**src/rtl/beam_steer_sequencer.sv**
```systemverilog
// Beam-steering delay-and-sum sequencer.
// Each accepted frame reads one delayed sample per channel, sums the samples
// exactly, and then streams the sum out serially, MSB first. Per-channel delays
// are loaded serially into shadow registers and committed to the active set
// only between frames.
module beam_steer_sequencer #(
  parameter int unsigned NUM_CHANNELS = 4,
  parameter int unsigned SAMPLE_BITS  = 8,
  parameter int unsigned DELAY_BITS   = 4,
  localparam int unsigned CH_BITS     = $clog2(NUM_CHANNELS),
  localparam int unsigned ACC_BITS    = SAMPLE_BITS + CH_BITS
) (
  input  logic                   clk,
  input  logic                   reset,
  input  logic                   frame_valid,
  input  logic [CH_BITS-1:0]     cfg_sel,
  input  logic                   cfg_data,
  input  logic                   cfg_shift,
  input  logic                   cfg_commit,
  output logic [CH_BITS-1:0]     rd_chan,
  output logic [DELAY_BITS-1:0]  rd_index,
  input  logic [SAMPLE_BITS-1:0] rd_data,
  output logic                   out_serial,
  output logic                   out_valid,
  output logic                   out_first,
  output logic                   busy,
  output logic                   overrun
);

  // One counter serves as the channel index in ACCUM and as the bit index in SHIFT.
  localparam int unsigned CNT_BITS = $clog2(ACC_BITS);

  typedef enum logic [1:0] {
    IDLE  = 2'd0,
    ACCUM = 2'd1,
    SHIFT = 2'd2
  } state_t;

  state_t                state_q, state_d;
  logic [CNT_BITS-1:0]   cnt_q, cnt_d;
  logic [ACC_BITS-1:0]   acc_q, acc_d;
  logic [ACC_BITS-1:0]   sreg_q, sreg_d;
  logic                  pending_q, pending_d;
  logic                  overrun_q, overrun_d;
  logic [DELAY_BITS-1:0] shadow_q [NUM_CHANNELS];
  logic [DELAY_BITS-1:0] shadow_d [NUM_CHANNELS];
  logic [DELAY_BITS-1:0] active_q [NUM_CHANNELS];
  logic [DELAY_BITS-1:0] active_d [NUM_CHANNELS];

  logic [CH_BITS-1:0]    chan;
  logic [ACC_BITS-1:0]   sample_ext;
  logic                  last_chan;
  logic                  last_bit;
  logic                  leave_shift;
  logic                  commit_now;

  assign chan        = cnt_q[CH_BITS-1:0];
  assign sample_ext  = {{CH_BITS{rd_data[SAMPLE_BITS-1]}}, rd_data};
  assign last_chan   = (cnt_q == CNT_BITS'(NUM_CHANNELS - 1));
  assign last_bit    = (cnt_q == CNT_BITS'(ACC_BITS - 1));
  assign leave_shift = (state_q == SHIFT) && last_bit;
  // A deferred commit lands on the edge back into IDLE, so the frame in flight
  // keeps its old delays and the next frame (even back-to-back) sees the new ones.
  assign commit_now  = ((state_q == IDLE) && cfg_commit && !frame_valid) ||
                       (leave_shift && (pending_q || cfg_commit));

  // Sequencer next state: accept frame, accumulate channels, shift out the sum.
  always_comb begin
    state_d = state_q;
    cnt_d   = cnt_q;
    acc_d   = acc_q;
    sreg_d  = sreg_q;
    unique case (state_q)
      IDLE: begin
        if (frame_valid) begin
          state_d = ACCUM;
          cnt_d   = '0;
          acc_d   = '0;
        end
      end
      ACCUM: begin
        acc_d = acc_q + sample_ext;
        if (last_chan) begin
          state_d = SHIFT;
          cnt_d   = '0;
          sreg_d  = acc_q + sample_ext;
        end else begin
          cnt_d = cnt_q + 1'b1;
        end
      end
      SHIFT: begin
        sreg_d = {sreg_q[ACC_BITS-2:0], 1'b0};
        if (last_bit) begin
          state_d = IDLE;
          cnt_d   = '0;
        end else begin
          cnt_d = cnt_q + 1'b1;
        end
      end
      default: state_d = IDLE;
    endcase
  end

  // Delay configuration, commit bookkeeping and sticky overrun.
  always_comb begin
    shadow_d = shadow_q;
    if (cfg_shift) begin
      shadow_d[cfg_sel] = {shadow_q[cfg_sel][DELAY_BITS-2:0], cfg_data};
    end
    active_d = active_q;
    if (commit_now) begin
      active_d = shadow_d;
    end
    pending_d = pending_q;
    if (commit_now) begin
      pending_d = 1'b0;
    end else if (cfg_commit) begin
      pending_d = 1'b1;
    end
    overrun_d = overrun_q | (frame_valid && (state_q != IDLE));
  end

  // Output decode from registered state.
  always_comb begin
    rd_chan    = '0;
    rd_index   = '0;
    out_serial = 1'b0;
    out_valid  = 1'b0;
    out_first  = 1'b0;
    if (state_q == ACCUM) begin
      rd_chan  = chan;
      rd_index = active_q[chan];
    end
    if (state_q == SHIFT) begin
      out_serial = sreg_q[ACC_BITS-1];
      out_valid  = 1'b1;
      out_first  = (cnt_q == '0);
    end
    busy    = (state_q != IDLE);
    overrun = overrun_q;
  end

  // State registers with synchronous active-high reset.
  always_ff @(posedge clk) begin
    if (reset) begin
      state_q   <= IDLE;
      cnt_q     <= '0;
      acc_q     <= '0;
      sreg_q    <= '0;
      pending_q <= 1'b0;
      overrun_q <= 1'b0;
      for (int unsigned i = 0; i < NUM_CHANNELS; i++) begin
        shadow_q[i] <= '0;
        active_q[i] <= '0;
      end
    end else begin
      state_q   <= state_d;
      cnt_q     <= cnt_d;
      acc_q     <= acc_d;
      sreg_q    <= sreg_d;
      pending_q <= pending_d;
      overrun_q <= overrun_d;
      shadow_q  <= shadow_d;
      active_q  <= active_d;
    end
  end

endmodule

```
**config.mk**
```make
export PLATFORM = ihp-sg13g2
export DESIGN_NAME = beam_steer_sequencer
export DESIGN_NICKNAME = d
export VERILOG_FILES = /design/src/rtl/beam_steer_sequencer.sv
export SDC_FILE = /design/constraint.sdc
export NUM_CORES = 1
export LEC_CHECK = 0
export BUFFER_PORTS_ARGS = -buffer_cell sg13g2_buf_4
export CORE_UTILIZATION = 40
export DETAILED_ROUTE_END_ITERATION = 16
export HOLD_SLACK_MARGIN = 0.06
export SYNTH_ARGS = -nofsm -noshare
export SYNTH_HDL_FRONTEND = slang
export SYNTH_SLANG_ARGS = --single-unit
```
**constraint.sdc**
```tcl
create_clock -name clk -period 1.5 [get_ports clk]
set_input_delay 0.3 -clock clk [delete_from_list [all_inputs] [get_ports clk]]
set_output_delay 0.3 -clock clk [all_outputs]
set_load 0.01 [all_outputs]
```
==> results.txt, run 1 <==
The final weighted congestion in routability-driven placement came out at 0.478. For this run the aggregate overflow at the end of global routing stands at 0. The worst hold path belongs to the class in -> reg. The biggest area contributor in the post-synthesis netlist is dfrbpq_1.

After layout, the worst path uses 94.8% of the clock period. Detailed placement ended at an HPWL of 8.66 mm. The standby leakage power is 0.499 uW. The via count normalized by instance count came out at 5.57. The number of global-route vias before repair is around 3000.

The horizontal extent of the die is approximately 160 um. The floorplan die height is roughly 160 um. The wire length on Metal4 came out at 264 um. The number of filler instances in the final layout is roughly 880.

The port buffer count is 26. By area the synthesized netlist is led by dfrbpq_1 47%, nor2_1 7.1%, mux2_1 5.8%. The post-route clock skew came out at 4.07 ps.

The worst setup slack before clock tree synthesis is -86.8 ps. The detailed router put a total of roughly 6.2 mm of wire on Metal2. The number of cells on the worst reg-to-reg path came out at 9. Headroom to the max-slew limit came out at 87.1%.

The end of the worst register-to-register path is sreg_q[8]$_SDFFE_PP0P_. For hold timing, the worst endpoint is overrun$_SDFF_PP0_. The initial core utilization is 41.7%. The setup TNS after final layout is 0 ps.

The number of vias in the routed layout is 2910. Setup repair after global routing could not meet its margin everywhere. The max-fanout violation count came to 1. The endpoint class of the critical path is a flop. The total CTS buffers is 17.

The cts-stage hold buffer count is 0. The number of antenna violations at the first check in global routing is 0. The most common cell in the netlist is nor2_1. The proportion of layout cells with a drive suffix above 1 came out at roughly an eighth. On the critical path the largest part of the delay comes from compound AO/OA/AOI/OAI gates. The amount of wire on Metal3 after detailed routing is 4.44 mm.

The final reports fail on max-fanout violations. The standard-cell row count came out at 32. In this run the cell area of the synthesized design comes to 6300 um2. For this floorplan the total number of well-tap instances is 0. In this run the remaining antenna-violating nets after routing total 0. Counting instances in the post-synthesis netlist gives the leading cell types as 62 x nor2_1, 60 x dfrbpq_1, 33 x nand2_1, 26 x and2_1, 25 x o21ai_1. The register clock-pin slew on the reported worst setup and hold paths came out at 30 ps. The cell at the root of the clock tree is buf_4. The routed design has 10.9 mm of wire.

The floorplan step defined a die boundary enclosing 25700 um2. The startpoint type of the worst setup path is a flop. The time the final worst path needs with I/O delays and setup is 1420 ps. The wire length of the first global-routing pass came out at 18.3 mm. The peak clock frequency supported by timing is between 700 and 800 MHz. The net total in the final layout is 536. TritonCTS built the clock tree.

Pin placement for this block handled 27 I/O pins. The number of failing hold endpoints at the final stage came out at 0. The total power density per cell area is approximately 550 nW/um2. In this run the most critical hold path is launched from frame_valid. The per-cell routed wire length came out at 20.9 um. The maximum vdd drop came out at 0.00642 V.

The setup path with the least slack is of type reg -> reg. The worst hold path cell count is 3. The gate count after technology mapping came out at ~400. The highest net fanout along the worst path came out at 4. The share of the yosys chip area belonging to registers is 46.7%. The largest net degree at the start of global routing came out at 17. 0 antenna diodes ended up in the layout. The transition at the pin with the smallest max-transition slack is 322 ps. Traced cell by cell, the critical path runs through nand2_2, a221oi_1, buf_2, buf_1, a21oi_1, nor4_2, nor4_2, xnor2_1, a221oi_1.

The area growth from synthesis to layout is 21.7%. The number of max-slew violations in the final report is 0. The number of design rule violations left after detail routing came out at 0. The clock insertion delay at the later pin of the skew report came out at around 330 ps. The data required time at the worst endpoint came out at 1690 ps. The flip-flop and latch count after synthesis is 60.

The setup-violating endpoint count in the final report came out at 0. The run finished, with violations left. The maximum clock insertion buffer count is 2.

The average cell area after synthesis came out at about 16 um2. The count of unique library cells instantiated by Yosys is 34. The overall power is between 4000 and 5000 uW. The share of the core filled with cells in the final layout is 50.8%. The arrival time reported for the critical path endpoint came out at around 1600 ps. The setup check on the worst reg-to-reg path leaves a slack of 80 ps.

Among all stages on the critical path, the largest delay is contributed by dfrbpq_1. The max-cap check violation count is 0. The number of buffers and inverters on the critical path is 2. Global routing used 6.13% of the available tracks.

The sink count of the clock tree is 60. The share of the synthesized area in the top cell type is 46.7%. The startpoint identified for the worst register-to-register timing path is acc_q[2]$_SDFFE_PP0P_. For this run, the detailed router's first-pass iteration total came to 4. The detailed router finished its first iteration with 131 violations. In the synthesized netlist the dominant register cell turns out to be dfrbpq_1. The total of warnings raised by yosys came out at 1. The H-tree was split into 4 levels. The worst path setup slack after routing is roughly 80 ps. In this design, the stage delay of the slowest critical-path cell is around 220 ps. The placeable core region is 15100 um2.
worst max path at each step:
stage	startpoint	slack, ps	end	cells past startpoint
floorplan	rd_data[2]	90	acc_q[9]$_SDFFE_PP0P_	7
global placement	rd_data[1]	-30	acc_q[9]$_SDFFE_PP0P_	8
detailed placement	rd_data[1]	-90	sreg_q[8]$_SDFFE_PP0P_	9
CTS	acc_q[1]$_SDFFE_PP0P_	10	sreg_q[8]$_SDFFE_PP0P_	8
global route	acc_q[2]$_SDFFE_PP0P_	-50	sreg_q[9]$_SDFFE_PP0P_	9
finish	acc_q[2]$_SDFFE_PP0P_	80	sreg_q[8]$_SDFFE_PP0P_	9
layout make-up:
cell class              count  area [um2]  area share (%)
multi-input cells         294        3070            40.0
flip-flops and latches     60        2940            38.4
repair buffers             70         713            9.31
tie cells                  60         435            5.68
clock buffers              17         392            5.11
inverters                  17        92.5            1.21
clock inverters             4        21.8           0.284
flip-flops by register name, indices dropped and copies added (netlist names):
register / flops
cnt_q: 4
state_q: 2
acc_q: 10
shadow_q: 16
pending_q: 1
sreg_q: 10
active_q: 16
overrun: 1
layer usage:
layer,vias to the layer above,GRT usage [%],part of all wire (%)
Metal1,1593,-,-
Metal2,1261,16.0,57
Metal3,56,9.19,41
Metal4,0,0.105,2.4
Metal5,-,0,0
power breakdown:
part           total [uW]  switching, uW  internal, uW
Sequential           2360           50.5          2310
Combinational         581            327           255
Clock                1270            462           809
kinds of logic after synthesis:
group,after synthesis,share of synthesized area [%]
AND/OR/NAND/NOR,182,24.8
flip-flops,60,46.7
XOR/XNOR,17,3.92
AO/OA/AOI/OAI,71,11.4
buffers and inverters,38,4.81
multiplexers,24,8.18
other,1,0.115
cell usage in the layout (no fill, tap or decap), types with 16 or more instances in the layout:
cell	instances
dfrbpq_1	60
inv_1	21
o21ai_1	25
and2_1	26
nor3_1	23
nor2_1	62
buf_1	38
buf_8	16
nand2_1	31
a21oi_1	24
mux2_1	20
tiehi	60
buf_4	28
through the flow:
stage	instance area (um2)	cells	hold slack (ps)
final	7660	522	168
after global routing	7660	522	159
after CTS	7620	520	154
after detailed placement	7200	499	278
after global placement	7200	499	278
after floorplan	6720	452	273
worst reg2reg max path: cells and delay by family, from the launching register on:
| kind | cells | stage delay (ps) |
|---|---|---|
| simple gates | 3 | 350 |
| flops | 1 | 220 |
| compound gates | 3 | 400 |
| buf+inv | 2 | 200 |
| xor+xnor | 1 | 100 |
timing repair:
| action | CTS | global route |
|---|---|---|
| pin swaps | 0 | 3 |
| endpoints found under the setup margin | 5 | 13 |
| resized for setup | 2 | 8 |
| setup buffers | 0 | 2 |
| endpoints found under the hold margin | 0 | 0 |
Note: power is estimated with default switching activity, not from simulation.
==> run 2: changes to the inputs <==
- CORE_UTILIZATION: 40 -> 38
==> run 2 against run 1 <==
Compared with the run above:
- the run still ends with max-fanout violations unresolved
- critical endpoint is now rd_index[0]
- utilization shrank 2.7 points
- clock-buffer cell count is the same
- wire length shrank 1.1%
- maximum frequency grew 2.0%
- sequential power is essentially flat
- combinational power grew 0.7%
- final cell count is the same
- highest routed layer unchanged
- setup slack gained 28 ps
- critical path type is now reg -> out
- via count shrank 0.65%
==> results.txt, run 2 (synthesis gave the netlist of run 1 again) <==
Status: complete, but fails checks (unchanged). Violated checks: max-fanout violations (unchanged). The number of failing hold endpoints at the final stage is 0 (unchanged). The number of vias in the routed layout is 2891 (was 2910). The total CTS buffers came out at 17 (unchanged). The cell at the root of the clock tree is buf_4 (unchanged). The area after detailed placement came out at 7190 um2 (was 7200 um2).

The maximum vdd drop came out at 0.00793 V (was 0.00642 V). The clock insertion delay at the later pin of the skew report came out at 330 ps (about the same). The area growth from synthesis to layout came out at 22.0% (was 21.7%). The final weighted congestion in routability-driven placement is 0.472 (was 0.478). The number of top-level pins is 27 (unchanged).

The transition at the pin with the smallest max-transition slack is 358 ps (was 322 ps). Largest regs: active_q x16, shadow_q x16 (unchanged). The post-route worst hold slack is 166 ps (was 168 ps).

The count of placed standard cells in the final layout, fillers left out is 522 (unchanged). The endpoint class of the critical path is a primary output (was flop). The sink count of the clock tree came to 60 (unchanged).

The cts-stage hold buffer count is 0 (unchanged). The amount of wire on Metal3 after detailed routing is 4.74 mm (was 4.44 mm). The number of filler instances in the final layout is 956 (was 883).

The total power density per cell area came to 551 nW/um2 (was 550 nW/um2). The standard-cell row count is 33 (was 32). The sum of overflow across all layers after global routing is 0 (unchanged). The count of placed standard cells including taps came out at 497 (was 499). The per-cell routed wire length came out at 20.6 um (was 20.9 um).

The via count normalized by instance count came out at 5.54 (was 5.57). The final wirelength came out at 10.8 mm (was 10.9 mm). The horizontal extent of the die is 164 um (was 160 um). The setup TNS after final layout came out at 0 ps (unchanged). The net total in the final layout was 536 (unchanged). The start point of the critical path is cnt_q[0]$_SDFFE_PP0P_ (was acc_q[2]$_SDFFE_PP0P_). The number of detailed-route iterations in the first pass was 4 (unchanged). Commonest cells after routing, fill and taps aside: 62 x nor2_1, 60 x tiehi, 58 x dfrbpq_1 (was 62 x nor2_1, 60 x dfrbpq_1, 60 x tiehi). The area of the die is 26800 um2 (was 25700 um2). The data required time at the worst endpoint came out at 1200 ps (was 1690 ps). The maximum clock insertion buffer count is 2 (unchanged).

The wire length of the first global-routing pass is 17.9 mm (was 18.3 mm). The total routing resource utilization after global routing came out at 5.87% (was 6.13%). The floorplan die height came to 164 um (was 160 um). The final cycle utilization of the critical path is 93.0% (was 94.8%). The number of design rule violations left after detail routing is 0 (unchanged).

The most frequent standard cell in the layout excluding fill and tap cells is nor2_1 (unchanged). The register clock-pin slew on the reported worst setup and hold paths was 30 ps (about the same). The half-perimeter wire length after placement is 8.43 mm (was 8.66 mm).

The time the final worst path needs with I/O delays and setup is 1390 ps (was 1420 ps). The number of tap cells added at floorplan came out at 0 (unchanged). The final antenna-violating net count is 0 (unchanged). The top layer used by detailed routing is Metal4 (unchanged). The number of max-slew violations in the final report came out at 0 (unchanged). The wire length the detailed router placed on Metal2 came out at 5.94 mm (was 6.18 mm). The port buffer count is 26 (unchanged). The count of H-tree levels built during CTS is 4 (unchanged). The setup-violating endpoint count in the final report came out at 0 (unchanged). The post-route clock skew is 3.85 ps (was 4.07 ps). The placeable core region came out at 16000 um2 (was 15100 um2). The proportion of layout cells with a drive suffix above 1 came to 12.6% (was 12.1%). The highest net fanout along the worst path came to 8 (was 4). The count of inserted antenna diode cells came out at 0 (unchanged). The detailed router's first-iteration violation count is 104 (was 131). The initial core utilization is 39.4% (was 41.7%). The wire length on Metal4 came to 98 um (was 264 um). The largest net degree at the start of global routing was 17 (unchanged). The peak clock frequency supported by timing is 717 MHz (was 703 MHz). The source of the worst register-to-register timing path is acc_q[3]$_SDFFE_PP0P_ (was acc_q[2]$_SDFFE_PP0P_).

The standby leakage power came out at 0.554 uW (was 0.499 uW). The arrival time reported for the critical path endpoint is 1090 ps (was 1610 ps). The final design instance area without fill came out at 7680 um2 (was 7660 um2). The startpoint type of the worst setup path was a flop (unchanged). The overall power was 4230 uW (was 4220 uW). The number of global-route vias before repair is 3063 (was 3026).

The max-fanout violation count came out at 1 (unchanged). The TritonCTS clock tree is done (unchanged). The max-cap check violation count is 0 (unchanged).

The category of the most critical setup path was reg -> out (was reg -> reg). The path type of the worst min-delay path was in -> reg (unchanged). The worst hold path startpoint was frame_valid (unchanged). The remaining max-slew budget at the tightest pin is 85.7% (was 87.1%). The number of antenna violations at the first check in global routing is 0 (unchanged).
-- run 2: area by class of cell --
class,instances,area [um2],share of cell area [%]
tie,60,435,5.67
clock buffer,17,392,5.10
timing repair buffer,70,719,9.35
clock inverter,4,21.8,0.283
inverter,17,92.5,1.20
sequential,60,2940,38.3
multi-input combinational,294,3080,40.1
-- run 2: repair_timing --
action	4_1_cts	5_1_grt
resized for setup	2	10
setup endpoints to repair	6	13
pin swaps	1	5
setup buffers	2	2
-- run 2: worst paths after layout --
kind / endpoint / slack, ps / cells after the start
worst max-delay path: rd_index[0] / 110 / 4
worst min-delay path: overrun$_SDFF_PP0_ / 170 / 3
worst max register to register: sreg_q[8]$_SDFFE_PP0P_ / 110 / 9
worst min register to register: overrun$_SDFF_PP0_ / 280 / 2
-- run 2: metrics by stage --
step | worst slack [ps] | utilization (%)
floorplan | 87.8 | -
global placement | -9.81 | 45.0
global route | -16.4 | 48.1
detailed placement | -118 | 45.0
finish | 105 | 48.1
CTS | 8.06 | 47.7
-- run 2: power by group --
| group | internal, uW | total, uW | switching (uW) |
|---|---|---|---|
| registers | 2310 | 2370 | 50.4 |
| logic | 258 | 585 | 328 |
| clock network | 810 | 1280 | 473 |
-- run 2: critical path, stage by stage (launching register included) --
cell and delay [ps]:
dfrbpq_1 200, buf_4 150, mux4_1 240, and2_1 90, buf_4 80
-- run 2: routing by layer --
metal,up-vias,GRT usage [%]
Metal1,1591,-
Metal5,-,0
Metal3,23,9.46
Metal4,0,0
Metal2,1277,14.6
==> run 3: changes to the inputs <==
- CORE_UTILIZATION: 38 -> 50
- PLACE_DENSITY: not set -> 0.73
==> run 3 against run 2 <==
Compared with the run above:
- die area shrank 19%
- highest routed layer unchanged
- the flow still finishes with violations (max-fanout violations)
- utilization rose by 14 points
- sequential power is essentially flat
- setup slack lost 12 ps
- largest power group unchanged
==> results.txt, run 3 (synthesis gave the netlist of run 1 again) <==
The maximum vdd drop came out at 0.0172 V (was 0.00793 V). The overall power came out at 4210 uW (was 4230 uW). The delay of the slowest cell on the worst path came out at 240 ps (about the same). The standby leakage power came out at 0.331 uW (was 0.554 uW).

The floorplan die height is 147 um (was 164 um). The buffer and inverter count on the worst path is 2 (unchanged). The post-route worst hold slack is 129 ps (was 166 ps). The worst setup slack before clock tree synthesis came out at -14.7 ps (was -118 ps).

Largest regs: active_q x16, shadow_q x16 (unchanged). The final antenna-violating net count came to 0 (unchanged). The count of placed standard cells in the final layout, fillers left out came out at 516 (was 522). The per-cell routed wire length is 21.0 um (was 20.6 um). The number of antenna violations at the first check in global routing came out at 0 (unchanged). The number of max-slew violations in the final report came to 0 (unchanged). The sequential share of power is 56.1% (was 55.9%). The highest net fanout along the worst path was 8 (unchanged). The post-route clock skew is 3.86 ps (was 3.85 ps). The standard-cell row count came out at 29 (was 33).

The amount of wire on Metal3 after detailed routing is 4.46 mm (was 4.74 mm). The number of failing hold endpoints at the final stage came out at 0 (unchanged). The startpoint type of the worst setup path is a flop (unchanged). The most frequent standard cell in the layout excluding fill and tap cells is nor2_1 (unchanged). The path type of the worst min-delay path was in -> reg (unchanged).

The number of global-route vias before repair is 3030 (was 3063). The initial core utilization came out at 51.4% (was 39.4%). The area growth from synthesis to layout came out at 21.0% (was 22.0%). CP cell instances: buf_8, mux4_1, and2_1, buf_4 (was buf_4, mux4_1, and2_1, buf_4). The number of vias in the routed layout came out at 2937 (was 2891). The number of design rule violations left after detail routing came out at 0 (unchanged). The setup TNS after final layout is 0 ps (unchanged). The number of top-level pins came to 27 (unchanged). The count of H-tree levels built during CTS is 4 (unchanged). The clock network power share is 30.1% (was 30.3%). The top layer used by detailed routing is Metal4 (unchanged). The proportion of layout cells with a drive suffix above 1 came out at 12.0% (was 12.6%). The highest-delay cell along the critical path is dfrbpq_1 (was mux4_1). The area of the multi-input gates is 3050 um2 (was 3080 um2).

The port buffer count came to 26 (unchanged). Setup repair after global routing left no endpoint under its margin. The register clock-pin slew on the reported worst setup and hold paths is 30 ps (about the same). The total CTS buffers is 17 (unchanged).

The placeable core region came out at 12300 um2 (was 16000 um2). The number of filler instances in the final layout is 639 (was 956). The wire length on Metal4 is 282 um (was 98 um). The area of all sequential standard cells came to 2940 um2 (about the same).

The reported net switching power came out at 833 uW (was 851 uW). The time the final worst path needs with I/O delays and setup is 1410 ps (was 1390 ps). The via count normalized by instance count was 5.69 (was 5.54). The gate family responsible for the most delay along the worst path is flip-flops (was multiplexers). The arrival time reported for the critical path endpoint is 1110 ps (was 1090 ps). The combinational share of power is 13.7% (was 13.8%). The final weighted congestion in routability-driven placement came to 0.480 (was 0.472). Status: complete, but fails checks (unchanged).

The sum of overflow across all layers after global routing came out at 0 (unchanged). The count of placed standard cells including taps came out at 493 (was 497). Commonest cells after routing, fill and taps aside: 62 x nor2_1, 60 x dfrbpq_1, 60 x tiehi (was 62 x nor2_1, 60 x tiehi, 58 x dfrbpq_1). The area of the die is 21700 um2 (was 26800 um2). The data required time at the worst endpoint was 1200 ps (about the same). The final cycle utilization of the critical path came out at 93.8% (was 93.0%). The remaining max-slew budget at the tightest pin is 86.0% (was 85.7%). The horizontal extent of the die is 147 um (was 164 um). The endpoint class of the critical path is a primary output (unchanged). The worst path setup slack after routing was 93.5 ps (was 105 ps).

The share of total power consumed by net switching came out at 19.8% (was 20.1%). The total routing resource utilization after global routing came out at 7.41% (was 5.87%). The detailed router's first-iteration violation count came out at 177 (was 104). The max-fanout violation count came out at 1 (unchanged).

The setup-violating endpoint count in the final report is 0 (unchanged). The cell at the root of the clock tree was buf_4 (unchanged). The clock insertion delay at the later pin of the skew report came to 330 ps (about the same). The max-cap check violation count is 0 (unchanged). The final wirelength came to 10.8 mm (about the same). The peak clock frequency supported by timing is 711 MHz (was 717 MHz).

The count of inserted antenna diode cells is 0 (unchanged). The wire length the detailed router placed on Metal2 came to 6.08 mm (was 5.94 mm). The wire length of the first global-routing pass came to 18.3 mm (was 17.9 mm).

The number of tap cells added at floorplan came to 0 (unchanged). The cell-internal power is 3380 uW (about the same). The transition at the pin with the smallest max-transition slack is 351 ps (was 358 ps).

The half-perimeter wire length after placement is 8.47 mm (was 8.43 mm). The category of the most critical setup path is reg -> out (unchanged). The largest net degree at the start of global routing came to 17 (unchanged). The sink count of the clock tree came out at 60 (unchanged). The net total in the final layout came to 530 (was 536). The total power density per cell area was 553 nW/um2 (was 551 nW/um2).

The number of detailed-route iterations in the first pass came out at 4 (unchanged). Violated checks: max-fanout violations (unchanged). The maximum clock insertion buffer count is 2 (unchanged).

The TritonCTS clock tree is done (unchanged).
==> run 3: cell types whose count changed in the layout (fill, tap and decap cells not counted) <==
cell      before  now
a21oi_2        4    3
a21oi_1       23   24
nor4_1         1    3
nor4_2         6    4
nor2b_2        1    0
buf_1         38   31
buf_4         29   28
dfrbpq_1      58   60
buf_8         16   17
nor2b_1        1    2
inv_2          0    1
dfrbpq_2       2    0
buf_2          4    5
inv_1         21   20
==> run 3: path summary, 6_finish.rpt <==
check                   startpoint                      to  slack, ps  depth (start not counted)
max          cnt_q[0]$_SDFFE_PP0P_             rd_index[0]         90                          4
max reg2reg  acc_q[1]$_SDFFE_PP0P_   acc_q[9]$_SDFFE_PP0P_        140                          8
min reg2reg     overrun$_SDFF_PP0_      overrun$_SDFF_PP0_        280                          2
min                          reset  sreg_q[1]$_SDFFE_PP0P_        130                          2
==> run 3: routing by layer <==
metal	GRT usage (%)	vias up
Metal3	10.9	54
Metal1	-	1585
Metal5	0	-
Metal4	0.256	0
Metal2	19.6	1298
==> run 3: through the flow <==
step / utilization, % / instance area (um2)
floorplan: - / 6720
global placement: 58.4 / 7160
detailed placement: 58.4 / 7160
CTS: 62.0 / 7600
global route: 62.1 / 7620
finish: 62.1 / 7620
==> run 3: power groups by stage <==
stage                     Sequential (uW)  Combinational [uW]  Clock, uW
after floorplan                      2370                 416          0
after global placement               2380                 551          0
after detailed placement             2390                 562          0
after CTS                            2360                 570       1300
after global routing                 2370                 653       1380
final                                2370                 577       1270
==> run 3: what timing repair did <==
item | 4_1_cts | 5_1_grt
pin swaps | 0 | 2
gates resized for setup | 2 | 7
setup buffers | 2 | 0
gates cloned | 0 | 0
hold buffers | 0 | 0
endpoints found under the setup margin | 6 | 13
==> run 3: layout make-up <==
type,count,share of cell area (%)
Tie cell,60,5.72
Clock inverter,4,0.286
Sequential cell,60,38.6
Clock buffer,17,5.14
Timing Repair Buffer,64,9.00
Inverter,17,1.24
Multi-Input combinational cell,294,40.0
==> run 3: worst register-to-register path, delay by kind of cell, from the launching register on <==
family | cells | stage delay (ps)
buf+inv | 1 | 130
simple gates | 2 | 270
mux | 1 | 210
flops | 1 | 230
compound gates | 4 | 410
